==> src/rtl/lc3_mem_pkg.sv <==
// Shared types and constants for the LC-3 memory access controller.
package lc3_mem_pkg;

  typedef enum logic [1:0] {
    IDLE,
    ISSUE,
    WAIT,
    RESP
  } state_t;

  localparam logic PORT_F = 1'b0;
  localparam logic PORT_D = 1'b1;

  localparam int unsigned ARB_RR    = 0;
  localparam int unsigned ARB_FIXED = 1;

endpackage

==> src/rtl/mem_access_ctrl_if.sv <==
// Bundle of client-side (fetch/data) and RAM-side signals of the memory access controller.
interface mem_access_ctrl_if #(
  parameter int unsigned DATA_W = 16,
  parameter int unsigned ADDR_W = 16
) ();

  logic              f_req;
  logic [ADDR_W-1:0] f_addr;
  logic              f_done;
  logic              d_req;
  logic              d_we;
  logic [ADDR_W-1:0] d_addr;
  logic [DATA_W-1:0] d_wdata;
  logic              d_done;
  logic [DATA_W-1:0] rdata;
  logic              err;
  logic              busy;
  logic              mem_cs;
  logic              mem_we;
  logic [ADDR_W-1:0] mem_addr;
  logic [DATA_W-1:0] mem_din;
  logic [DATA_W-1:0] mem_dout;
  logic              mem_ready;

  // Environment side: the requesting core plus the RAM.
  modport master (
    output f_req, f_addr, d_req, d_we, d_addr, d_wdata, mem_dout, mem_ready,
    input  f_done, d_done, rdata, err, busy, mem_cs, mem_we, mem_addr, mem_din
  );

  modport slave (
    input  f_req, f_addr, d_req, d_we, d_addr, d_wdata, mem_dout, mem_ready,
    output f_done, d_done, rdata, err, busy, mem_cs, mem_we, mem_addr, mem_din
  );

endinterface

==> src/rtl/mem_arbiter.sv <==
// Two-way fetch/data arbiter with a stale-request mask and round-robin or fixed priority.
module mem_arbiter
  import lc3_mem_pkg::*;
#(
  parameter int unsigned ARB_MODE = ARB_RR
) (
  input  logic       i_clk,
  input  logic       i_rst_n,
  input  logic       i_en,
  input  logic [1:0] i_req,
  input  logic [1:0] i_mask,
  output logic       o_gnt_vld,
  output logic       o_gnt_port
);

  logic       r_last;
  logic [1:0] w_req;
  logic       w_port;

  assign w_req     = i_req & ~i_mask;
  assign o_gnt_vld = |w_req;
  assign o_gnt_port = w_port;

  always_comb begin
    w_port = w_req[PORT_F] ? PORT_F : PORT_D;
    // On a tie in round-robin mode the port that did not win last time goes first.
    if (ARB_MODE != ARB_FIXED && w_req[PORT_F] && w_req[PORT_D]) begin
      w_port = (r_last == PORT_F) ? PORT_D : PORT_F;
    end
  end

  always_ff @(posedge i_clk or negedge i_rst_n) begin
    if (!i_rst_n) begin
      r_last <= PORT_D;
    end else if (i_en && o_gnt_vld) begin
      r_last <= w_port;
    end
  end

endmodule

==> src/rtl/mem_access_ctrl.sv <==
// Sequences the single-port synchronous RAM for the LC-3 core, serving fetch and LD/ST ports.
module mem_access_ctrl
  import lc3_mem_pkg::*;
#(
  parameter int unsigned DATA_W   = 16,
  parameter int unsigned ADDR_W   = 16,
  parameter int unsigned TIMEOUT  = 4,
  parameter int unsigned ARB_MODE = ARB_RR
) (
  input logic               i_clk,
  input logic               i_rst_n,
  mem_access_ctrl_if.slave  io_bus
);

  localparam int unsigned CNT_W = $clog2(TIMEOUT + 1);
  localparam logic [CNT_W-1:0] TIMEOUT_C = CNT_W'(TIMEOUT);

  state_t            r_state;
  logic [ADDR_W-1:0] r_mar;
  logic [DATA_W-1:0] r_mdr;
  logic              r_we;
  logic              r_port;
  logic [CNT_W-1:0]  r_cnt;
  logic              r_done_f;
  logic              r_done_d;
  logic              r_err;
  logic [1:0]        r_mask;

  logic              w_idle;
  logic              w_gnt_vld;
  logic              w_gnt_port;
  logic [CNT_W-1:0]  w_cnt_inc;

  assign w_idle    = (r_state == IDLE);
  assign w_cnt_inc = r_cnt + CNT_W'(1);

  mem_arbiter #(
    .ARB_MODE (ARB_MODE)
  ) u_arb (
    .i_clk      (i_clk),
    .i_rst_n    (i_rst_n),
    .i_en       (w_idle),
    .i_req      ({io_bus.d_req, io_bus.f_req}),
    .i_mask     (r_mask),
    .o_gnt_vld  (w_gnt_vld),
    .o_gnt_port (w_gnt_port)
  );

  always_ff @(posedge i_clk or negedge i_rst_n) begin
    if (!i_rst_n) begin
      r_state  <= IDLE;
      r_mar    <= '0;
      r_mdr    <= '0;
      r_we     <= 1'b0;
      r_port   <= PORT_F;
      r_cnt    <= '0;
      r_done_f <= 1'b0;
      r_done_d <= 1'b0;
      r_err    <= 1'b0;
      r_mask   <= '0;
    end else begin
      r_mask <= '0;
      unique case (r_state)
        IDLE: begin
          if (w_gnt_vld) begin
            r_port  <= w_gnt_port;
            r_state <= ISSUE;
            if (w_gnt_port == PORT_F) begin
              r_mar <= io_bus.f_addr;
              r_we  <= 1'b0;
            end else begin
              r_mar <= io_bus.d_addr;
              r_we  <= io_bus.d_we;
              r_mdr <= io_bus.d_wdata;
            end
          end
        end
        ISSUE: begin
          r_cnt <= '0;
          if (r_we) begin
            r_state  <= RESP;
            r_done_f <= (r_port == PORT_F);
            r_done_d <= (r_port == PORT_D);
          end else begin
            r_state <= WAIT;
          end
        end
        WAIT: begin
          if (io_bus.mem_ready) begin
            r_mdr    <= io_bus.mem_dout;
            r_state  <= RESP;
            r_done_f <= (r_port == PORT_F);
            r_done_d <= (r_port == PORT_D);
          end else begin
            r_cnt <= w_cnt_inc;
            if (w_cnt_inc == TIMEOUT_C) begin
              r_err    <= 1'b1;
              r_state  <= RESP;
              r_done_f <= (r_port == PORT_F);
              r_done_d <= (r_port == PORT_D);
            end
          end
        end
        RESP: begin
          r_done_f <= 1'b0;
          r_done_d <= 1'b0;
          r_err    <= 1'b0;
          r_state  <= IDLE;
          // The just-served port still holds req for one cycle; keep it from re-winning.
          r_mask   <= (r_port == PORT_D) ? 2'b10 : 2'b01;
        end
        default: r_state <= IDLE;
      endcase
    end
  end

  assign io_bus.f_done   = r_done_f;
  assign io_bus.d_done   = r_done_d;
  assign io_bus.rdata    = r_mdr;
  assign io_bus.err      = r_err;
  assign io_bus.busy     = !w_idle;
  assign io_bus.mem_cs   = (r_state == ISSUE);
  assign io_bus.mem_we   = (r_state == ISSUE) && r_we;
  assign io_bus.mem_addr = r_mar;
  assign io_bus.mem_din  = r_mdr;

endmodule

==> src/flat_wrapper.sv <==
// flat-port wrapper written by rule: the top's interface ports become plain ports
module mem_access_ctrl_flat import lc3_mem_pkg::*;
#(
  parameter int unsigned DATA_W   = 16,
  parameter int unsigned ADDR_W   = 16,
  parameter int unsigned TIMEOUT  = 4,
  parameter int unsigned ARB_MODE = ARB_RR
)
  (i_clk, i_rst_n, io_bus_f_req, io_bus_f_addr, io_bus_d_req, io_bus_d_we, io_bus_d_addr, io_bus_d_wdata, io_bus_mem_dout, io_bus_mem_ready, io_bus_f_done, io_bus_d_done, io_bus_rdata, io_bus_err, io_bus_busy, io_bus_mem_cs, io_bus_mem_we, io_bus_mem_addr, io_bus_mem_din);
  mem_access_ctrl_if #(.DATA_W(DATA_W), .ADDR_W(ADDR_W)) io_bus_i ();
  input logic i_clk;
  input logic i_rst_n;
  input wire logic [$bits(io_bus_i.f_req)-1:0] io_bus_f_req;
  input wire logic [$bits(io_bus_i.f_addr)-1:0] io_bus_f_addr;
  input wire logic [$bits(io_bus_i.d_req)-1:0] io_bus_d_req;
  input wire logic [$bits(io_bus_i.d_we)-1:0] io_bus_d_we;
  input wire logic [$bits(io_bus_i.d_addr)-1:0] io_bus_d_addr;
  input wire logic [$bits(io_bus_i.d_wdata)-1:0] io_bus_d_wdata;
  input wire logic [$bits(io_bus_i.mem_dout)-1:0] io_bus_mem_dout;
  input wire logic [$bits(io_bus_i.mem_ready)-1:0] io_bus_mem_ready;
  output wire logic [$bits(io_bus_i.f_done)-1:0] io_bus_f_done;
  output wire logic [$bits(io_bus_i.d_done)-1:0] io_bus_d_done;
  output wire logic [$bits(io_bus_i.rdata)-1:0] io_bus_rdata;
  output wire logic [$bits(io_bus_i.err)-1:0] io_bus_err;
  output wire logic [$bits(io_bus_i.busy)-1:0] io_bus_busy;
  output wire logic [$bits(io_bus_i.mem_cs)-1:0] io_bus_mem_cs;
  output wire logic [$bits(io_bus_i.mem_we)-1:0] io_bus_mem_we;
  output wire logic [$bits(io_bus_i.mem_addr)-1:0] io_bus_mem_addr;
  output wire logic [$bits(io_bus_i.mem_din)-1:0] io_bus_mem_din;
  assign io_bus_i.f_req = io_bus_f_req;
  assign io_bus_i.f_addr = io_bus_f_addr;
  assign io_bus_i.d_req = io_bus_d_req;
  assign io_bus_i.d_we = io_bus_d_we;
  assign io_bus_i.d_addr = io_bus_d_addr;
  assign io_bus_i.d_wdata = io_bus_d_wdata;
  assign io_bus_i.mem_dout = io_bus_mem_dout;
  assign io_bus_i.mem_ready = io_bus_mem_ready;
  assign io_bus_f_done = io_bus_i.f_done;
  assign io_bus_d_done = io_bus_i.d_done;
  assign io_bus_rdata = io_bus_i.rdata;
  assign io_bus_err = io_bus_i.err;
  assign io_bus_busy = io_bus_i.busy;
  assign io_bus_mem_cs = io_bus_i.mem_cs;
  assign io_bus_mem_we = io_bus_i.mem_we;
  assign io_bus_mem_addr = io_bus_i.mem_addr;
  assign io_bus_mem_din = io_bus_i.mem_din;
  mem_access_ctrl #(.DATA_W(DATA_W), .ADDR_W(ADDR_W), .TIMEOUT(TIMEOUT), .ARB_MODE(ARB_MODE)) u_core (.i_clk(i_clk), .i_rst_n(i_rst_n), .io_bus(io_bus_i));
endmodule
==> config.mk <==
export PLATFORM = asap7
export DESIGN_NAME = mem_access_ctrl_flat
export DESIGN_NICKNAME = d
export VERILOG_FILES = /design/src/rtl/lc3_mem_pkg.sv /design/src/rtl/mem_access_ctrl_if.sv /design/src/rtl/mem_arbiter.sv /design/src/rtl/mem_access_ctrl.sv /design/src/flat_wrapper.sv
export SDC_FILE = /design/constraint.sdc
export NUM_CORES = 1
export LEC_CHECK = 0
export BUFFER_PORTS_ARGS = -buffer_cell BUFx2_ASAP7_75t_R
export CORE_ASPECT_RATIO = 1.2
export CORE_MARGIN = 1.5
export CORE_UTILIZATION = 54
export CORNER = TC
export DETAILED_ROUTE_END_ITERATION = 6
export HOLD_SLACK_MARGIN = 15.0
export PLACE_DENSITY = 0.87
export REMOVE_ABC_BUFFERS = 1
export SETUP_SLACK_MARGIN = 10.0
export SLEW_MARGIN = 20
export SYNTH_ARGS = -nofsm -noshare
export SYNTH_HDL_FRONTEND = slang
export SYNTH_SLANG_ARGS = --single-unit
==> constraint.sdc <==
# times in ps, capacitances in fF
create_clock -name i_clk -period 780 [get_ports i_clk]
set_input_delay 156 -clock i_clk [delete_from_list [all_inputs] [get_ports i_clk]]
set_output_delay 156 -clock i_clk [all_outputs]
set_load 2 [all_outputs]
==> results.toml, run 1 <==
[clocking]
root_buffer = "BUFx2"
cts.clk_slew.worst_paths_ps = 39
cts_buffers = 5
ctsHoldBuffers = 0
ctsResizeCount = 0
clock_latency_ps = 54
h-tree-depth = 2
numClockSinks = 45
tritoncts = "done"
clk_path_buf_depth = 2
post_cts.repair.setup_buffers = 0

[logic_synthesis]
yosys.area.top_type = "DFFASRHQNx1"
yosysUniqueCellTypes = 32
synth_flop_cell = "DFFASRHQNx1"
yosysSeqAreaShare_pct = 42.50
netlist.area_leader.share_pct = 42.50
syn-cell-area_um2 = 40.14
synth_seq_cells = 45
yosysWarningCount = 1
syn_inst = 282
synthTopCellsByArea = "DFFASRHQNx1 (42%), AOI221x1 (8.1%), BUFx2 (6.0%), AOI22x1 (5.8%), OA22x2 (5.8%)"
postSynth.asyncResetShare_pct = 100.0
avgSynthCellArea_um2 = 0.1423

[layout]
final_util_pct = 71.24
final_common_cell = "BUFx2"
area_delta_synth_final_pct = 27.57
drive_gt1_share_pct = 43.36
nNetsFinal = 491
num_antenna_cells = 0
final_cell_mix = "BUFx2 (128), DFFASRHQNx1 (45), TIEHIx1 (45), INVx1 (44), AND3x1 (24)"

[global_route]
first_global_vias = 3081
grt_overflow = 0
grt_max_degree = 46
grtUsageTotal_pct = 8.728
grt_first_pass_wirelength_um = 1548

[drt]
via_count = 3181
firstDrtPassIters = 4
drc = 0
wl_per_cell_um = 1.992
routed_via_density = 6.492
ant_nets = 0
drt-total-wl_um = 976
drt_iter0_markers = 90

[timing]
rsz0062_at_grt = "false"
skew_ps = 4.488
hold_slack_ps = 54.95
max_freq_mhz = 1941
fin_crit_sh_pct = 66.04
worstMarginPinSlew_ps = 239.5
max_slew_margin_pct = 25.17
setup_viol = 0
setup_tns_ps = 0
hold_violations = 0
slew_viol_final = 0
finalWorstSetupSlack_ps = 264.9
finalCriticalPeriod_ps = 515.1

[worst_setup_path]
cp.arrival_ps = 359
critPathCaptureType = "output port"
cp_slowest_cell = "DFFASRHQNx1"
required_ps = 624
cp_cell_sequence = "INVx1 > NAND2x1 > INVx1 > BUFx2"
r2r_setup_slack_ps = 357
crit_path_max_incr_delay_ps = 165
rr_endpoint = "u_core.io_bus.mem_din[15]"
ff2ff_path_depth = 4
cpLargestDelayFamily = "flip-flops"
cp_num_buf_inv = 3
cp-start-kind = "flip-flop"
path_common_cell = "INVx1"
worst-setup-path-type = "flip-flop to output port"
reg2reg_from = "u_core.r_state[1]"
cp_max_fo = 31

[power]
peakVddDrop_mv = 1.984
internal_power_w = 0.0002540
comb_power_share_pct = 57.9
seqPwrFrac_pct = 32.8
power_switching_w = 0.0001959
power_density_nw_per_um2 = 8788
p_leak_nw = 32.92
power_w = 0.0004500
clkPwrFrac_pct = 9.3
sw_frac_of_total_pct = 43.54

[floorplan]
die_height_um = 12.44
placementRows = 34
pin_count = 124
core-area_um2 = 71.88
die_x_um = 10.87
die_area_um2 = 135.3
initial_core_util_pct = 55.84

[placement]
numPortBuffers = 123
gp_congestion = 0.5327
hpwl_um = 765.5
post-place-ws_ps = 337.7

[status]
status = "finished, final reports clean"

[run]
max_cap_violations = 0

[worst_hold_path]
hold_depth = 1
whs_endpoint = "u_core.io_bus.mem_din[2]"
hold_class = "flip-flop to flip-flop"
min-delay-start = "u_core.io_bus.mem_din[2]"
[cell type report]
cell class | count | area, um2
multi-input combinational | 154 | 17.99
sequential | 45 | 17.06
tie | 45 | 1.968
fill | 390 | 20.67
timing repair buffer | 125 | 9.258
inverter | 45 | 2.027
clock buffer | 8 | 0.9185
tap | 68 | 1.983
[flip-flops by register name (all words and copies together), names as in the netlist]
signal / count
u_core.io_bus.d_done: 1
u_core.io_bus.err: 1
u_core.io_bus.mem_din: 16
u_core.r_mask: 2
u_core.r_we: 1
u_core.u_arb.r_last: 1
u_core.io_bus.mem_addr: 16
u_core.io_bus.f_done: 1
u_core.r_state: 2
u_core.r_port: 1
u_core.r_cnt: 3
[how the worst max path moves through the flow]
stage | slack, ps | to | cells past startpoint | startpoint
after floorplan | 385 | io_bus_mem_cs | 3 | u_core.r_state[0]
after global placement | 339 | io_bus_mem_cs | 4 | u_core.r_state[0]
after detailed placement | 338 | io_bus_mem_cs | 4 | u_core.r_state[0]
after CTS | 270 | io_bus_mem_cs | 4 | u_core.r_state[0]
after global routing | 248 | io_bus_mem_cs | 4 | u_core.r_state[0]
final | 265 | io_bus_mem_cs | 4 | u_core.r_state[0]
[per-stage QoR]
step                cells  area [um2]
floorplan             289       39.05
global placement      480       49.99
detailed placement    482       50.29
CTS                   490       51.21
global route          490       51.21
finish                490       51.21
[power by group through the flow]
stage / Clock, W / Combinational (W) / Sequential [W]
3_5_place_dp: 0 / 0.000262 / 0.000150
3_3_place_gp: 0 / 0.000255 / 0.000149
2_1_floorplan: 0 / 0.000186 / 0.000146
5_1_grt: 0.0000441 / 0.000275 / 0.000150
6_report: 0.0000420 / 0.000260 / 0.000148
4_1_cts: 0.0000421 / 0.000262 / 0.000148
[cells by family after synthesis]
family	count (synthesis)	synth area share, %
other cells	1	0.1090
simple gates	71	16.16
compound gates	83	28.66
buf+inv	82	12.57
flops	45	42.50
[cells in the mapped netlist (2+ instances only)]
cell and count:
OA21x2 4, AOI22x1 16, AOI21x1 3, BUFx2 33, AND2x2 20, OR3x1 7, DFFASRHQNx1 45, AND3x1 24
INVx1 44, OAI21x1 2, AO21x1 19, NAND2x1 5, OR2x2 5, OR4x1 3, NOR2x1 2, OA22x2 16
AO32x1 3, AOI221x1 16, AND2x4 2
[layer usage]
| layer | vias up | global-route usage [%] | wire (um) |
|---|---|---|---|
| M1 | 1197 | - | - |
| M2 | 1652 | 18.85 | 348 |
| M3 | 281 | 16.69 | 446 |
| M4 | 51 | 3.438 | 119 |
| M5 | 0 | 3.932 | 61 |
| M6 | 0 | 0 | 0 |
| M7 | - | 0 | 0 |
Power figures use the tool's default switching activity.
==> run 2: changes to the inputs <==
- CORE_UTILIZATION: 54 -> 46
- PLACE_DENSITY: 0.87 -> 0.79
- clock period: 780 -> 468 ps (I/O delays scaled with it)
==> run 2 against run 1 <==
  * Flip-flop and latch count stayed put
  * Hold slack better by 0.52 ps
  * Non-clock buffer count is 2 higher
  * Combinational power is 72% higher
==> results.toml, run 2 (synthesis results as in run 1) <==
[timing]
slew_viol_final = 0
finalWorstSetupSlack_ps = 114.2
finalCriticalPeriod_ps = 353.8
rsz0062_at_grt = "false"
max_freq_mhz = 2827
setup_tns_ps = 0
fin_crit_sh_pct = 75.59
setup_viol = 0
skew_ps = 5.444
max_slew_margin_pct = 33.85
worstMarginPinSlew_ps = 211.7
hold_violations = 0

[drt]
routed_via_density = 6.410
drt_iter0_markers = 71
via_count = 3186
wl_per_cell_um = 1.928
drt-total-wl_um = 958
drc = 0
ant_nets = 0
firstDrtPassIters = 4

[layout]
nNetsFinal = 493
post-route-cell-area_um2 = 51.19
num_antenna_cells = 0
drive_gt1_share_pct = 43.50
instances_no_fill = 497
final_cell_mix = "BUFx2 (129), DFFASRHQNx1 (45), TIEHIx1 (45), INVx1 (44), AND3x1 (24)"
area_delta_synth_final_pct = 27.53
fillers = 490
final_common_cell = "BUFx2"

[floorplan]
die_height_um = 13.23
die_x_um = 11.53
die_area_um2 = 152.5
initial_core_util_pct = 47.39
placementRows = 37
core-area_um2 = 84.70
pin_count = 124

[clocking]
clk_path_buf_depth = 2
root_buffer = "BUFx2"
ctsResizeCount = 0
post_cts.repair.setup_buffers = 0
clock_latency_ps = 55
ctsHoldBuffers = 0
cts.clk_slew.worst_paths_ps = 38
h-tree-depth = 2
tritoncts = "done"
numClockSinks = 45
cts_buffers = 5

[power]
power_density_nw_per_um2 = 14370
p_leak_nw = 32.57
peakVddDrop_mv = 4.195

[worst_setup_path]
cpLargestDelayFamily = "buffers and inverters"
worst-setup-path-type = "flip-flop to output port"
critPathCaptureType = "output port"
cp_num_buf_inv = 3
crit_path_max_incr_delay_ps = 67
required_ps = 374
cp_max_fo = 31
cp_cell_sequence = "BUFx6f > INVx1 > AND3x1 > BUFx2"
cp.arrival_ps = 260
cp_slowest_cell = "DFFASRHQNx1"
cp-start-kind = "flip-flop"

[placement]
numPortBuffers = 123
place_area_um2 = 50.58
placed_cells = 490
hpwl_um = 760.3
post-place-ws_ps = 117.9
gp_congestion = 0.5342

[global_route]
grt_overflow = 0
grt_first_pass_wirelength_um = 1519
grtUsageTotal_pct = 7.500
first_global_vias = 3076
grt_max_degree = 46

[run]
max_cap_violations = 0

[status]
status = "finished, final reports clean"

[worst_hold_path]
hold_class = "flip-flop to flip-flop"
==> run 2: cell types whose count changed in the layout (fill, tap and decap cells not counted), sizes merged <==
cell  change
BUF       +1
==> run 2: final timing paths <==
path	start	to	slack, ps	cells past startpoint
worst max-delay path	u_core.r_state[0]	io_bus_mem_we	114	4
worst min-delay path	u_core.io_bus.mem_din[13]	u_core.io_bus.mem_din[13]	55	1
worst max register to register	u_core.r_state[0]	u_core.io_bus.mem_din[8]	128	5
worst min register to register	u_core.io_bus.mem_din[13]	u_core.io_bus.mem_din[13]	55	1
max in group asynchronous	i_rst_n	u_core.u_arb.r_last	308	1
min in group asynchronous	i_rst_n	u_core.io_bus.mem_din[13]	72	1
==> run 2: power by group <==
part | internal (W) | switching [W] | total, W | leakage, nW
clock | 0.0000202 | 0.0000341 | 0.0000542 | 0.648
combinational | 0.000195 | 0.000252 | 0.000447 | 23.8
sequential | 0.000196 | 0.0000387 | 0.000235 | 8.09
==> run 2: worst reg2reg max path, stage by stage (launching register included) <==
cell	delay (ps)
DFFASRHQNx1	67
BUFx6f	33
AND2x4	44
AND2x4	45
OAI22x1	108
AOI22x1	38
==> run 2: cell type report <==
class,count,area [um2],share of cell area [%]
Sequential cell,45,17.06,33.32
Clock buffer,7,0.6124,1.196
Tie cell,45,1.968,3.845
Inverter,45,2.027,3.959
Tap cell,74,2.158,4.215
Multi-Input combinational cell,154,17.99,35.15
Timing Repair Buffer,127,9.375,18.31
==> run 2: stage by stage <==
step	util (%)	total power, W	hold slack, ps
floorplan	-	0.0005521	55.19
global placement	59.72	0.0006814	56.87
detailed placement	59.72	0.0006879	57.41
CTS	60.44	0.0007398	54.09
global route	60.44	0.0007653	52.20
finish	60.44	0.0007356	55.47
==> run 2: metal layers <==
layer	GRT usage (%)	vias to the layer above	routed length, um
M1	-	1200	-
M2	15.91	1671	345
M3	14.53	264	439
M4	3.283	51	122
M5	3.155	0	51
M6	0	0	0
M7	0	-	0
==> run 3: changes to the inputs <==
- CORE_UTILIZATION: 46 -> 50
- PLACE_DENSITY: 0.79 -> 0.82
- clock period: 468 -> 345 ps (I/O delays scaled with it)
==> run 3 against run 2 <==
  * Power rose by 36%
  * Sequential share of layout area decreased by 0.21 points
  * Critical path depth did not move
  * Combinational power increased by 39%
  * Global-route usage rose by 0.63 points
==> results.toml, run 3 (synthesis results as in run 1) <==
[clocking]
h-tree-depth = 2
numClockSinks = 45
clk_path_buf_depth = 2
root_buffer = "BUFx2"
post_cts.repair.setup_buffers = 1
ctsResizeCount = 0
cts_buffers = 5
ctsHoldBuffers = 0
tritoncts = "done"
clock_latency_ps = 55
cts.clk_slew.worst_paths_ps = 38

[worst_setup_path]
cp_slowest_cell = "DFFASRHQNx1"
cp.arrival_ps = 244
ff2ff_path_depth = 5
cp_cell_sequence = "BUFx3 > INVx1 > AND3x1 > BUFx2"
cp_num_buf_inv = 3
crit_path_max_incr_delay_ps = 69
worst-setup-path-type = "flip-flop to output port"
required_ps = 276
critPathCaptureType = "output port"
cp-start-kind = "flip-flop"
cp_max_fo = 9
cpLargestDelayFamily = "buffers and inverters"
critical_path_cell_count = 4

[timing]
max_freq_mhz = 3191
hold_violations = 0
max_slew_margin_pct = 35.22
fin_crit_sh_pct = 90.84
finalCriticalPeriod_ps = 313.4
setup_viol = 0
worstMarginPinSlew_ps = 207.3
finalWorstSetupSlack_ps = 31.60
slew_viol_final = 0
skew_ps = 5.322
rsz0062_at_grt = "false"

[floorplan]
pin_count = 124
die_area_um2 = 143.3
die_x_um = 11.18
placementRows = 35
core-area_um2 = 77.06
die_height_um = 12.82
initial_core_util_pct = 52.09

[layout]
final_cell_mix = "BUFx2 (131), DFFASRHQNx1 (45), TIEHIx1 (45), INVx1 (44), AND3x1 (24)"
area_delta_synth_final_pct = 28.33
nNetsFinal = 499
final_util_pct = 66.85
multi_input_area_um2 = 17.99
fillers = 444
drive_gt1_share_pct = 44.42
regArea_um2 = 17.06
num_antenna_cells = 0
final_common_cell = "BUFx2"

[global_route]
grtUsageTotal_pct = 8.134
grt_use_m2_pct = 16.95
grt_max_degree = 34
m3_usage_pct = 15.76
first_global_vias = 3129
grt_first_pass_wirelength_um = 1523
top_usage_layer = "M2"
grt_use_m4_pct = 4.381
grt_overflow = 0

[power]
sw_frac_of_total_pct = 44.10
p_leak_nw = 33.02
peakVddDrop_mv = 4.042
internal_power_w = 0.0005610
seqPwrFrac_pct = 31.2
clkPwrFrac_pct = 7.0
power_switching_w = 0.0004425
comb_power_share_pct = 61.8
power_density_nw_per_um2 = 19480

[placement]
gp_congestion = 0.5414
hpwl_um = 772
post-place-ws_ps = 56.85
numPortBuffers = 123

[drt]
wl_per_cell_um = 1.950
via_count = 3229
firstDrtPassIters = 3
drc = 0
ant_nets = 0
routed_via_density = 6.458
drt-total-wl_um = 975
drt_iter0_markers = 71

[run]
max_cap_violations = 0

[status]
status = "finished, final reports clean"

[worst_hold_path]
hold_class = "input pin to async pin"
-- run 3: cell types whose count changed in the layout (fill, tap and decap cells not counted), sizes merged --
cell	previous run	this run
BUF	134	141
-- run 3: path summary, 6_finish.rpt --
path / start / to / slack (ps)
setup / recovery: u_core.r_state[0] / io_bus_mem_we / 32
hold / removal: i_rst_n / u_core.io_bus.f_done / 28
setup reg to reg: u_core.r_state[0] / u_core.io_bus.mem_din[3] / 48
hold reg to reg: u_core.io_bus.mem_din[8] / u_core.io_bus.mem_din[8] / 55
max in group asynchronous: i_rst_n / u_core.io_bus.mem_addr[12] / 220
min in group i_clk: io_bus_d_wdata[8] / u_core.io_bus.mem_din[8] / 31
-- run 3: per-stage QoR --
step / total power, W / hold WS, ps / area (um2) / setup TNS [ps] / instances
global route: 0.001044 / 27.05 / 51.51 / 0 / 500
detailed placement: 0.0009394 / 57.41 / 50.84 / 0 / 491
global placement: 0.0009295 / 56.88 / 50.84 / 0 / 491
finish: 0.001004 / 28.16 / 51.51 / 0 / 500
CTS: 0.001008 / 29.64 / 51.51 / 0 / 500
floorplan: 0.0007490 / 42.33 / 39.05 / -294.9 / 289
-- run 3: final cells by class --
cell class | instances | share of cell area [%]
Tap cell | 70 | 3.963
Timing Repair Buffer | 133 | 19.11
Multi-Input combinational cell | 154 | 34.93
Tie cell | 45 | 3.821
Clock buffer | 8 | 1.132
Sequential cell | 45 | 33.12
Inverter | 45 | 3.934
-- run 3: metal layers --
layer	part of all wire, %	routed length (um)
M4	14	137
M2	36	349
M7	0	0
M3	46	445
M6	0	0
M5	4.5	44
-- run 3: power by group through the flow --
stage	combinational [W]	clock, W	sequential [W]
2_1_floorplan	0.000420	0	0.000329
3_3_place_gp	0.000609	0	0.000321
5_1_grt	0.000650	0.0000757	0.000318
6_report	0.000620	0.0000702	0.000313
3_5_place_dp	0.000617	0	0.000322
4_1_cts	0.000623	0.0000712	0.000314
-- run 3: worst reg2reg max path: stages (launching register included) --
cell	delay, ps
DFFASRHQNx1	67
BUFx3	26
BUFx3	35
AND3x1	39
OAI22x1	72
AOI22x1	38
